$ cat config.mk
export PLATFORM = ihp-sg13g2
export DESIGN_NAME = bus_rr_router
export DESIGN_NICKNAME = d
export VERILOG_FILES = /design/src/rtl/bus_rr_router.sv
export SDC_FILE = /design/constraint.sdc
export NUM_CORES = 1
export LEC_CHECK = 0
export BUFFER_PORTS_ARGS = -buffer_cell sg13g2_buf_2
export CAP_MARGIN = 20
export CORE_MARGIN = 22
export CORE_UTILIZATION = 53
export CTS_CLUSTER_SIZE = 8
export DETAILED_ROUTE_END_ITERATION = 7
export GPL_TIMING_DRIVEN = 0
export HOLD_SLACK_MARGIN = 0.03
export PLACE_DENSITY = 0.83
export SLEW_MARGIN = 10
export SYNTH_ARGS = -nofsm -noshare
export SYNTH_HDL_FRONTEND = slang
export SYNTH_SLANG_ARGS = --single-unit
$ cat constraint.sdc
create_clock -name clk -period 2 [get_ports clk]
set_input_delay 0.3 -clock clk [delete_from_list [all_inputs] [get_ports clk]]
set_output_delay 0.3 -clock clk [all_outputs]
set_load 0.02 [all_outputs]
$ cat src/rtl/bus_rr_router.sv
// rtl/bus_rr_router.sv - round-robin/fixed-priority FIFO arbiter and destination router
// Optional BUS_LOOPBACK_EN: a packet addressed to its own source is delivered back instead of dropped.
module bus_rr_router #(
    parameter int          drvrs     = 5,
    parameter int          pckg_sz   = 16,
    parameter logic [7:0]  broadcast = 8'hFF,
    parameter int          ARB_MODE  = 0
) (
    input  logic                           clk,
    input  logic                           reset,
    input  logic [drvrs-1:0]               pndng,
    input  logic [drvrs-1:0][pckg_sz-1:0]  D_pop,
    input  logic [drvrs-1:0]               full,
    output logic [drvrs-1:0]               pop,
    output logic [drvrs-1:0]               push,
    output logic [drvrs-1:0][pckg_sz-1:0]  D_push,
    output logic                           busy,
    output logic [15:0]                    err_cnt
);

    localparam int SW = (drvrs > 1) ? $clog2(drvrs) : 1;
    localparam logic [drvrs-1:0] ONE = drvrs'(1);

    typedef enum logic [1:0] {IDLE, POP, ROUTE, PUSH} state_t;

    state_t                          state_q, state_d;
    logic [pckg_sz-1:0]              data_q, data_d;
    logic [SW-1:0]                   src_q, src_d;
    logic [SW-1:0]                   ptr_q, ptr_d;
    logic                            bcast_q, bcast_d;
    logic                            valid_q, valid_d;
    logic                            self_q, self_d;
    logic [drvrs-1:0]                mask_q, mask_d;
    logic [15:0]                     err_cnt_q, err_cnt_d;
    logic [drvrs-1:0]                pop_q, pop_d;
    logic [drvrs-1:0]                push_q, push_d;
    logic [drvrs-1:0][pckg_sz-1:0]   d_push_q, d_push_d;
    logic                            busy_q, busy_d;

    logic [SW-1:0]                   win;
    logic [SW:0]                     cand;
    logic [7:0]                      dest;
    logic                            drop;

    assign dest = data_q[pckg_sz-1 -: 8];

`ifdef BUS_LOOPBACK_EN
    assign drop = !bcast_q && !valid_q;
`else
    assign drop = !bcast_q && (!valid_q || self_q);
`endif

    // Scan far-to-near so the candidate closest after the pointer is the last one kept.
    always_comb begin
        win  = '0;
        cand = '0;
        if (ARB_MODE == 1) begin
            for (int k = drvrs - 1; k >= 0; k--) begin
                if (pndng[k]) win = SW'(k);
            end
        end else begin
            for (int k = drvrs; k >= 1; k--) begin
                cand = {1'b0, ptr_q} + (SW+1)'(k);
                if (cand >= (SW+1)'(drvrs)) cand = cand - (SW+1)'(drvrs);
                if (pndng[cand[SW-1:0]]) win = cand[SW-1:0];
            end
        end
    end

    always_ff @(posedge clk or posedge reset) begin
        if (reset) begin
            state_q   <= IDLE;
            data_q    <= '0;
            src_q     <= '0;
            ptr_q     <= SW'(drvrs - 1);
            bcast_q   <= 1'b0;
            valid_q   <= 1'b0;
            self_q    <= 1'b0;
            mask_q    <= '0;
            err_cnt_q <= '0;
            pop_q     <= '0;
            push_q    <= '0;
            d_push_q  <= '0;
            busy_q    <= 1'b0;
        end else begin
            state_q   <= state_d;
            data_q    <= data_d;
            src_q     <= src_d;
            ptr_q     <= ptr_d;
            bcast_q   <= bcast_d;
            valid_q   <= valid_d;
            self_q    <= self_d;
            mask_q    <= mask_d;
            err_cnt_q <= err_cnt_d;
            pop_q     <= pop_d;
            push_q    <= push_d;
            d_push_q  <= d_push_d;
            busy_q    <= busy_d;
        end
    end

    always_comb begin
        state_d = state_q;
        case (state_q)
            IDLE:    if (|pndng) state_d = POP;
            POP:     state_d = ROUTE;
            ROUTE:   state_d = drop ? IDLE : PUSH;
            PUSH:    if ((mask_q & full) == '0) state_d = IDLE;
            default: state_d = IDLE;
        endcase
    end

    always_comb begin
        data_d    = data_q;
        src_d     = src_q;
        ptr_d     = ptr_q;
        bcast_d   = bcast_q;
        valid_d   = valid_q;
        self_d    = self_q;
        mask_d    = mask_q;
        err_cnt_d = err_cnt_q;
        pop_d     = '0;
        push_d    = '0;
        d_push_d  = d_push_q;
        busy_d    = (state_d != IDLE);
        case (state_q)
            IDLE: begin
                if (|pndng) begin
                    data_d = D_pop[win];
                    src_d  = win;
                    pop_d  = ONE << win;
                end
            end
            POP: begin
                bcast_d = (dest == broadcast);
                valid_d = (dest < 8'(drvrs));
                self_d  = (dest == 8'(src_q));
                ptr_d   = src_q;
            end
            ROUTE: begin
                // Broadcast never includes the source, even with loopback enabled.
                mask_d = bcast_q ? ~(ONE << src_q) : (ONE << dest[SW-1:0]);
                if (drop && err_cnt_q != 16'hFFFF) err_cnt_d = err_cnt_q + 16'd1;
            end
            PUSH: begin
                if ((mask_q & full) == '0) begin
                    push_d   = mask_q;
                    d_push_d = {drvrs{data_q}};
                end
            end
            default: ;
        endcase
    end

    assign pop     = pop_q;
    assign push    = push_q;
    assign D_push  = d_push_q;
    assign busy    = busy_q;
    assign err_cnt = err_cnt_q;

endmodule

==> out/metrics.csv, run 1 <==
stage;metric;value;unit
sta;tns;0;ps
worst_setup_path;crit_type;reg2reg;
finish;area_growth;31.9;%
grt;grt_pass1_vias;5432;
finish;final_common_cell;buf_2;
route;ant_nets;0;
placed_design;placed_area;11400;sq um
route;wl_per_cell;27.9;um
logic_synthesis;synth-seq-cells;75;
worst_setup_path;crit_path_max_incr_delay;250;ps
pwr;ir_worst_vdd;15.6;mV
clock_tree;clockRootBuffer;buf_4;
sta;min_period;1950;ps
clock_tree;path_clk_slew;30;ps
sta;timing_hold_violations_final;0;
worst_setup_path;cp_max_fo;8;
pwr;power_density;799;nW/um^2
clock_tree;cts_buffers;17;
logic_synthesis;yosysTopAreaCellShare;39.5;%
grt;grt_pass1_wl;37.9;mm
outcome;failed_checks;max-fanout violations;
finish;n_fill_cell;797;
floorplanning;coreArea;17000;sq um
finish;fin_nets;1017;
floorplanning;die-area;31100;sq um
flow_run;max-cap-violations;0;
clock_tree;tritoncts;done;
finish;multi_input_area;4440;sq um
pwr;p_leak;389;nW
floorplanning;rows;34;
sta;slew_headroom;88.7;%
logic_synthesis;yosysSeqAreaShare;39.5;%
placed_design;port_buffers;193;
logic_synthesis;synth_area_leaders;dfrbpq_1 (40%), buf_1 (7.3%), o21ai_1 (6.5%);
worst_setup_path;cp_slowest_cell;a221oi_1;
worst_hold_path;min_path_type;in2reg;
placed_design;dpl.hpwl;20.9;mm
finish;final_cell_mix;buf_2 (222), buf_1 (143), dfrbpq_1 (74), o21ai_1 (67), nand3_1 (60);
worst_setup_path;cp-end-kind;register;
finish;fin_area;12300;sq um
route;avgViaCountPerCell;6.11;
route;via_count;5674;
finish;drive_above_1_share;31.3;%
sta;max_freq;513;MHz
sta;finalSetupViolCount;0;
logic_synthesis;synth_ff_type;dfrbpq_1;
grt;antenna_found_initial;0;
worst_setup_path;arrival;2160;ps
floorplanning;die_x;176;um
grt;grt_max_degree;17;
route;finalWirelength;25.9;mm
clock_tree;h-tree-depth;4;
clock_tree;cts_hold_buf;0;
sta;finClkSkew;5.09;ps
floorplanning;start_util;54.8;%
finish;insertedDiodeCount;0;
worst_setup_path;required;2210;ps
logic_synthesis;yosys_warnings;1;
outcome;status;finished, violations left;
clock_tree;clockBufferDepth;2;
route;metal3_wirelength;11.6;mm
sta;rsz0062_at_grt;yes;
route;drt_iter0_drc;499;
worst_setup_path;start_kind;register;
logic_synthesis;syn_avg_cell_area;14.7;sq um
logic_synthesis;syn_inst;633;
logic_synthesis;synth_cell_types;37;
worst_setup_path;cp_common_cell;buf_8;
floorplanning;die_y;176;um
route;metal2Wirelength;12.9;mm
sta;drv_slew;0;
grt;grt.total_usage;10.7;%
sta;max_slew.worst_pin.slew;284;ps
worst_setup_path;worstPathCellList;buf_8 -> buf_8 -> buf_8 -> nor2b_1 -> a221oi_1 -> nor2b_2 -> nand3b_1 -> a21o_1 -> buf_2 -> buf_2 -> buf_4 -> a21oi_1 -> nand3b_1 -> nand3_1;
finish;ff_latch_area;3680;sq um
logic_synthesis;syn_nets;725;
sta;drv_fanout;1;
placed_design;routabilityCongestion;0.619;
route;route.detailed.drc;0;
floorplanning;tap_cells;0;
logic_synthesis;synth_area_leader_cell;dfrbpq_1;
route;drt_pre_antenna_iters;5;
clock_tree;clkSinkCount;75;
clock_tree;insertion_delay;340;ps
logic_synthesis;syn_area;9300;sq um
sta;post-route-period-util;97.5;%
grt;grt_overflow;0;
route;wl_metal4;1.42;mm
floorplanning;io_pins;199;
[area by class of cell]
cell class | count | area share, %
timing repair buffer | 276 | 20.5
clock inverter | 5 | 0.222
buffer | 119 | 9.10
clock buffer | 17 | 3.19
inverter | 16 | 0.784
multi-input combinational | 420 | 36.2
sequential | 75 | 30.0
[what timing repair did]
| action | CTS | global route |
|---|---|---|
| endpoints found under the hold margin | 0 | 0 |
| setup buffers | 8 | 27 |
| gates resized for setup | 21 | 40 |
| pin swaps | 6 | 23 |
| endpoints found under the setup margin | 24 | 24 |
[sequential cells by signal, summed over array words and instances (netlist names)]
register / cells
pop: 5
busy: 1
valid_q: 1
self_q: 1
push: 5
src_q: 3
err_cnt: 16
data_q: 16
state_q: 2
ptr_q: 3
bcast_q: 1
mask_q: 5
D_push: 16
[synthesized netlist by cell type (13+ instances only)]
| master | n |
|---|---|
| buf_2 | 15 |
| nand4_1 | 22 |
| buf_1 | 94 |
| o21ai_1 | 67 |
| nand3_1 | 60 |
| xnor2_1 | 13 |
| inv_1 | 15 |
| mux2_1 | 26 |
| a22oi_1 | 25 |
| nand2_1 | 42 |
| and2_1 | 24 |
| nand3b_1 | 17 |
| nor2_1 | 16 |
| dfrbpq_1 | 75 |
| a21oi_1 | 29 |
[per-layer routing]
layer   track usage (%)  vias to the layer above  part of all wire, %
Metal2             27.1                     2599                   50
Metal4            0.350                        3                  5.5
Metal1                -                     2813                    -
Metal5                0                        -                0.023
Metal3             16.6                      259                   45
[per-stage QoR]
step / total power [W] / utilization, % / hold slack (ps) / std cells / worst slack (ps)
5_1_grt: 0.0103 / 72.3 / 214 / 928 / -51.3
4_1_cts: 0.00941 / 70.3 / 215 / 902 / 0.456
3_5_place_dp: 0.00826 / 67.1 / 276 / 872 / -605
3_3_place_gp: 0.00788 / 65.1 / 272 / 826 / -257
2_1_floorplan: 0.00656 / - / 261 / 633 / 188
6_report: 0.00980 / 72.3 / 231 / 928 / 49.0
[report_power, final]
| group | switching [W] | internal [W] |
|---|---|---|
| clock | 0.000388 | 0.000610 |
| sequential | 0.000291 | 0.00285 |
| combinational | 0.00310 | 0.00257 |
[worst max-delay path, delay by kind of cell (launching register included)]
kind                   cells  cell delay (ps)
flip-flops                 1              190
AND/OR/NAND/NOR            5              580
AO/OA/AOI/OAI              3              510
buffers and inverters      6              540
[kinds of logic (layout without fill, tap and decap cells)]
| family | after synthesis | after routing | share of synthesized area, % |
|---|---|---|---|
| muxes | 28 | 28 | 5.70 |
| DFF | 75 | 75 | 39.5 |
| buffers and inverters | 138 | 433 | 12.9 |
| AOI/OAI and AO/OA | 141 | 141 | 15.2 |
| and+or+nand+nor | 233 | 233 | 23.8 |
| xor gates and xnor gates | 18 | 18 | 2.81 |
[path summary, 6_finish.rpt]
check	depth (start not counted)	slack, ps	startpoint	endpoint
min reg2reg	2	290	self_q	self_q
max	14	50	ptr_q[2]	data_q[13]
max reg2reg	14	50	ptr_q[2]	data_q[13]
min	4	230	D_pop[47]	data_q[15]
max in group asynchronous	6	1000	reset	state_q[0]
min in group asynchronous	4	440	reset	src_q[1]
No activity file was read; power rests on OpenSTA's default activity.
==> inputs of run 2 (changes only) <==
- BUFFER_PORTS_ARGS: -buffer_cell sg13g2_buf_2 -> not set
- CORE_UTILIZATION: 53 -> 57
- DONT_BUFFER_PORTS: not set -> 1
- PLACE_DENSITY: 0.83 -> 0.75
==> run 2 against run 1 <==
Net effect: the flow still finishes with violations (max-fanout violations); wire length is 12% lower; worst hold slack worse by 71 ps; count of clock-buffer cells in the layout stayed put.
==> out/metrics.csv, run 2 (synthesized netlist as in run 1, its figures left out) <==
stage;metric;value;unit
placed_design;dpl.hpwl;19.0;mm
floorplanning;start_util;58.6;%
route;drt_pre_antenna_iters;5;
finish;final_cell_mix;buf_1 (150), dfrbpq_1 (73), o21ai_1 (67), nand3_1 (60), nand2_1 (41);
floorplanning;rows;33;
worst_setup_path;arrival;2120;ps
worst_setup_path;required;2210;ps
route;wl_per_cell;31.1;um
sta;drv_slew;0;
floorplanning;die_x;172;um
pwr;power_density;872;nW/um^2
worst_hold_path;hold_start;D_pop[43];
placed_design;routabilityCongestion;0.632;
placed_design;pre_cts_ws;-616;ps
finish;finalNonFillerCells;738;
grt;globalRoutemetal4Util;0.0474;%
worst_setup_path;crit_type;reg2reg;
grt;use_metal2;24.4;%
finish;fin_area;10600;sq um
floorplanning;tap_cells;0;
sta;finClkSkew;4.81;ps
placed_design;place_inst;682;
finish;insertedDiodeCount;0;
finish;drive_above_1_share;13.1;%
sta;setup_slack;87.1;ps
finish;area_growth;14.0;%
clock_tree;tritoncts;done;
placed_design;port_buffers;0;
worst_setup_path;cp_common_cell;buf_8;
grt;gr-usage-metal3;17.2;%
placed_design;placed_area;9650;sq um
flow_run;max-cap-violations;0;
worst_hold_path;min_path_type;in2reg;
finish;fin_nets;827;
route;avgViaCountPerCell;6.64;
floorplanning;die_y;172;um
sta;finalSetupViolCount;0;
clock_tree;clkSinkCount;75;
grt;grt.total_usage;10.2;%
floorplanning;io_pins;199;
grt;grt_overflow;0;
grt;busiest_layer;Metal2;
clock_tree;path_clk_slew;30;ps
worst_setup_path;cp_slowest_cell;a221oi_1;
outcome;failed_checks;max-fanout violations;
grt;grt_pass1_wl;33.4;mm
pwr;power;0.00924;W
route;route.detailed.drc;0;
sta;post-route-period-util;95.6;%
worst_setup_path;critPathBufInv;7;
sta;slew_headroom;88.9;%
grt;grt_max_degree;17;
sta;timing_hold_violations_final;0;
clock_tree;cts_buffers;17;
worst_setup_path;start_kind;register;
worst_setup_path;crit_cells;15;
worst_hold_path;hold_depth;3;
sta;drv_fanout;1;
floorplanning;die-area;29500;sq um
grt;antenna_found_initial;0;
route;finalWirelength;22.9;mm
clock_tree;insertion_delay;330;ps
route;via_count;4898;
pwr;p_leak;400;nW
clock_tree;clockRootBuffer;buf_4;
sta;tns;0;ps
sta;max_freq;523;MHz
worst_setup_path;cp_top_family;buffers and inverters;
worst_setup_path;crit_path_max_incr_delay;210;ps
sta;min_period;1910;ps
worst_setup_path;crit_path_start;ptr_q[0];
floorplanning;coreArea;15900;sq um
finish;n_fill_cell;790;
worst_setup_path;cp-end-kind;register;
clock_tree;h-tree-depth;4;
worst_setup_path;reg2reg_depth;15;
grt;grt_pass1_vias;4724;
worst_setup_path;worstPathCellList;buf_8 -> buf_8 -> nor2b_2 -> buf_1 -> a221oi_1 -> nor2b_2 -> buf_1 -> and2_1 -> a221oi_1 -> buf_2 -> nor2_2 -> buf_8 -> buf_2 -> nand3b_1 -> nand3_1;
route;drt_iter0_drc;361;
pwr;ir_worst_vdd;11.7;mV
worst_setup_path;r2r_start;ptr_q[0];
worst_setup_path;cp_max_fo;8;
finish;final_common_cell;buf_1;
clock_tree;clockBufferDepth;2;
outcome;status;finished, violations left;
route;ant_nets;0;
sta;max_slew.worst_pin.slew;279;ps
[run 2: cell count changes in the layout (fill, tap and decap cells not counted), moves of 2 or more]
cell	previous run	this run
buf_2	222	27
buf_4	17	12
buf_16	1	3
buf_1	143	150
[run 2: what timing repair did]
action	in CTS	in global routing
pin swaps	7	19
hold buffers	0	0
endpoints found under the setup margin	24	24
setup buffers	7	30
resized for setup	24	39
gates cloned	0	0
[run 2: worst paths after layout]
| kind | endpoint | slack, ps |
|---|---|---|
| worst max-delay path | data_q[0] | 90 |
| worst min-delay path | data_q[11] | 160 |
| worst max register to register | data_q[0] | 90 |
| worst min register to register | push[1] | 290 |
| max in group asynchronous | self_q | 1090 |
| min in group asynchronous | err_cnt[1] | 270 |
[run 2: layer usage]
metal   routed length (um)  up-vias
Metal4                1200        4
Metal1                   -     2435
Metal2               10700     2210
Metal5                  13        -
Metal3               11100      249
[run 2: through the flow]
step	hold WS [ps]	utilization (%)
after floorplan	261	-
after global placement	272	58.6
after detailed placement	277	60.8
after CTS	150	64.3
after global routing	148	66.8
final	160	66.8
[run 2: worst reg2reg max path: cells and delay by family, from the launching register on]
family | cells | stage delay, ps
flip-flops | 1 | 180
AO/OA/AOI/OAI | 2 | 310
AND/OR/NAND/NOR | 6 | 650
buffers and inverters | 7 | 650
[run 2: power by group]
| part | internal [W] | switching (W) |
|---|---|---|
| sequential | 0.00285 | 0.000456 |
| clock | 0.000609 | 0.000376 |
| combinational | 0.00222 | 0.00273 |
[run 2: layout make-up]
type,count,area (sq um),share of cell area (%)
plain buffers,119,1130,10.7
clock buffers,17,392,3.70
clock inverters,5,27.2,0.257
inverters,16,92.5,0.873
multi-input cells,420,4450,42.0
flip-flops and latches,75,3680,34.7
repair buffers,86,827,7.80
==> inputs of run 3 (changes only) <==
==> constraint.sdc (replaced) <==
create_clock -name clk -period 2 [get_ports clk]
set_input_delay 0.1 -clock clk [delete_from_list [all_inputs] [get_ports clk]]
set_output_delay 0.1 -clock clk [all_outputs]
set_load 0.02 [all_outputs]
==> run 3 against run 2 <==
Net effect: fmax decreased by 5.4%; critical path type unchanged; combinational power grew 7.7%; wire length is 12% higher; first-iteration DRC count is 27% higher; the flow finishes with violations (max-fanout violations, negative setup slack).
==> out/metrics.csv, run 3 (synthesized netlist as in run 1, its figures left out) <==
stage;metric;value;unit
outcome;status;finished, violations left;
outcome;failed_checks;max-fanout violations, negative setup slack;
worst_setup_path;cp_max_fo;8;
clock_tree;clkSinkCount;75;
worst_setup_path;regToRegSetupSlack;-20;ps
flow_run;max-cap-violations;0;
grt;globalRoutemetal4Util;0.411;%
finish;drive_above_1_share;12.6;%
sta;timing_hold_violations_final;0;
worst_setup_path;start_kind;register;
finish;finalNonFillerCells;788;
floorplanning;tap_cells;0;
clock_tree;clockBufferDepth;2;
floorplanning;die-area;29500;sq um
grt;busiest_layer;Metal2;
floorplanning;io_pins;199;
finish;insertedDiodeCount;0;
placed_design;routabilityCongestion;0.632;
grt;use_metal2;26.9;%
placed_design;place_inst;682;
worst_setup_path;crit_type;reg2reg;
placed_design;pre_cts_ws;-575;ps
route;via_count;5418;
finish;fin_area;11500;sq um
sta;finalSetupViolCount;1;
clock_tree;h-tree-depth;4;
grt;grt_pass1_wl;35.9;mm
sta;timing.hold.ws;44.7;ps
floorplanning;coreArea;15900;sq um
grt;grt_pass1_vias;5023;
route;wl_per_cell;32.7;um
route;avgViaCountPerCell;6.88;
placed_design;placed_area;9650;sq um
floorplanning;start_util;58.6;%
floorplanning;die_y;172;um
worst_hold_path;hold_depth;4;
placed_design;port_buffers;0;
worst_setup_path;reg2reg_depth;15;
sta;drv_slew;0;
clock_tree;tritoncts;done;
grt;antenna_found_initial;0;
route;route.detailed.drc;0;
clock_tree;cts_buffers;17;
pwr;ir_worst_vdd;14.6;mV
floorplanning;rows;33;
sta;post-route-period-util;101;%
worst_setup_path;required;2190;ps
route;finalWirelength;25.8;mm
route;wl_metal4;2.41;mm
sta;finClkSkew;5.34;ps
floorplanning;die_x;172;um
worst_hold_path;min_path_type;in2reg;
clock_tree;insertion_delay;330;ps
route;drt_iter0_drc;460;
clock_tree;clockRootBuffer;buf_4;
sta;setup_slack;-21.3;ps
worst_setup_path;r2r_end;data_q[4];
sta;min_period;2020;ps
grt;gr-usage-metal3;17.7;%
grt;grt.total_usage;11.0;%
worst_hold_path;whs_endpoint;data_q[10];
pwr;power_density;841;nW/um^2
route;drt_pre_antenna_iters;5;
route;metal2Wirelength;11.6;mm
worst_hold_path;hold_start;D_pop[10];
finish;utilization;72.2;%
finish;final_common_cell;buf_1;
sta;max_slew.worst_pin.slew;292;ps
worst_setup_path;cp-end-kind;register;
route;ant_nets;0;
finish;area_growth;23.2;%
finish;fin_nets;877;
finish;final_cell_mix;buf_1 (158), dfrbpq_1 (73), o21ai_1 (67), nand3_1 (60);
sta;max_freq;495;MHz
sta;slew_headroom;88.4;%
worst_setup_path;r2r_start;ptr_q[2];
route;metal3_wirelength;11.7;mm
placed_design;dpl.hpwl;19.0;mm
grt;grt_max_degree;17;
clock_tree;path_clk_slew;30;ps
pwr;p_leak;374;nW
sta;drv_fanout;1;
grt;grt_overflow;0;
finish;n_fill_cell;693;
worst_setup_path;arrival;2210;ps
-- run 3: changes by cell type in the layout (fill, tap and decap cells not counted), sizes merged --
cell	change
dlygate4sd3	+42
buf	+8
-- run 3: final cells by class --
class / count / area (sq um) / share of cell area [%]
clock buffer: 17 / 392 / 3.42
sequential: 75 / 3680 / 32.1
buffer: 115 / 1090 / 9.52
multi-input combinational: 420 / 4460 / 39.0
timing repair buffer: 140 / 1710 / 14.9
clock inverter: 5 / 27.2 / 0.238
inverter: 16 / 92.5 / 0.808
-- run 3: worst max-delay path, cell delays in order, from the launching register on --
cell      delay (ps)
dfrbpq_2         190
buf_8             80
buf_8             80
buf_16            70
buf_8             70
buf_4             90
a221oi_1         200
a21o_1           160
buf_1            110
o21ai_1          100
buf_4            120
buf_8             90
a22oi_1           90
o21ai_1           70
o21ai_1          210
nand3_1          140
-- run 3: power breakdown --
group,internal (W),switching [W]
sequential,0.00285,0.000462
combinational,0.00240,0.00293
clock,0.000609,0.000377
total,0.00585,0.00377
-- run 3: how the worst max path moves through the flow --
stage	start	endpoint	slack, ps	depth (start not counted)
after global placement	reset	pop[2]	30	1
after global routing	ptr_q[2]	data_q[4]	-60	15
after floorplan	ptr_q[2]	pop[3]	340	11
after detailed placement	ptr_q[2]	data_q[7]	-580	16
final	ptr_q[2]	data_q[4]	-20	15
after CTS	ptr_q[2]	data_q[5]	1	14
-- run 3: through the flow --
step / total power (W) / setup TNS [ps]
6_report: 0.00963 / -21.3
5_1_grt: 0.0101 / -186
4_1_cts: 0.00883 / 0
3_5_place_dp: 0.00763 / -8210
3_3_place_gp: 0.00728 / 0
2_1_floorplan: 0.00656 / 0
-- run 3: metal layers --
metal | share of wire, % | up-vias
Metal5 | 0.19 | -
Metal4 | 9.3 | 8
Metal3 | 45 | 405
Metal2 | 45 | 2469
Metal1 | - | 2536
-- run 3: timing repair --
action,4_1_cts,5_1_grt
hold buffers,41,1
setup endpoints to repair,24,24
gates cloned,0,0
endpoints found under the hold margin,16,1
pin swaps,7,24
setup buffers,7,43
resized for setup,24,60
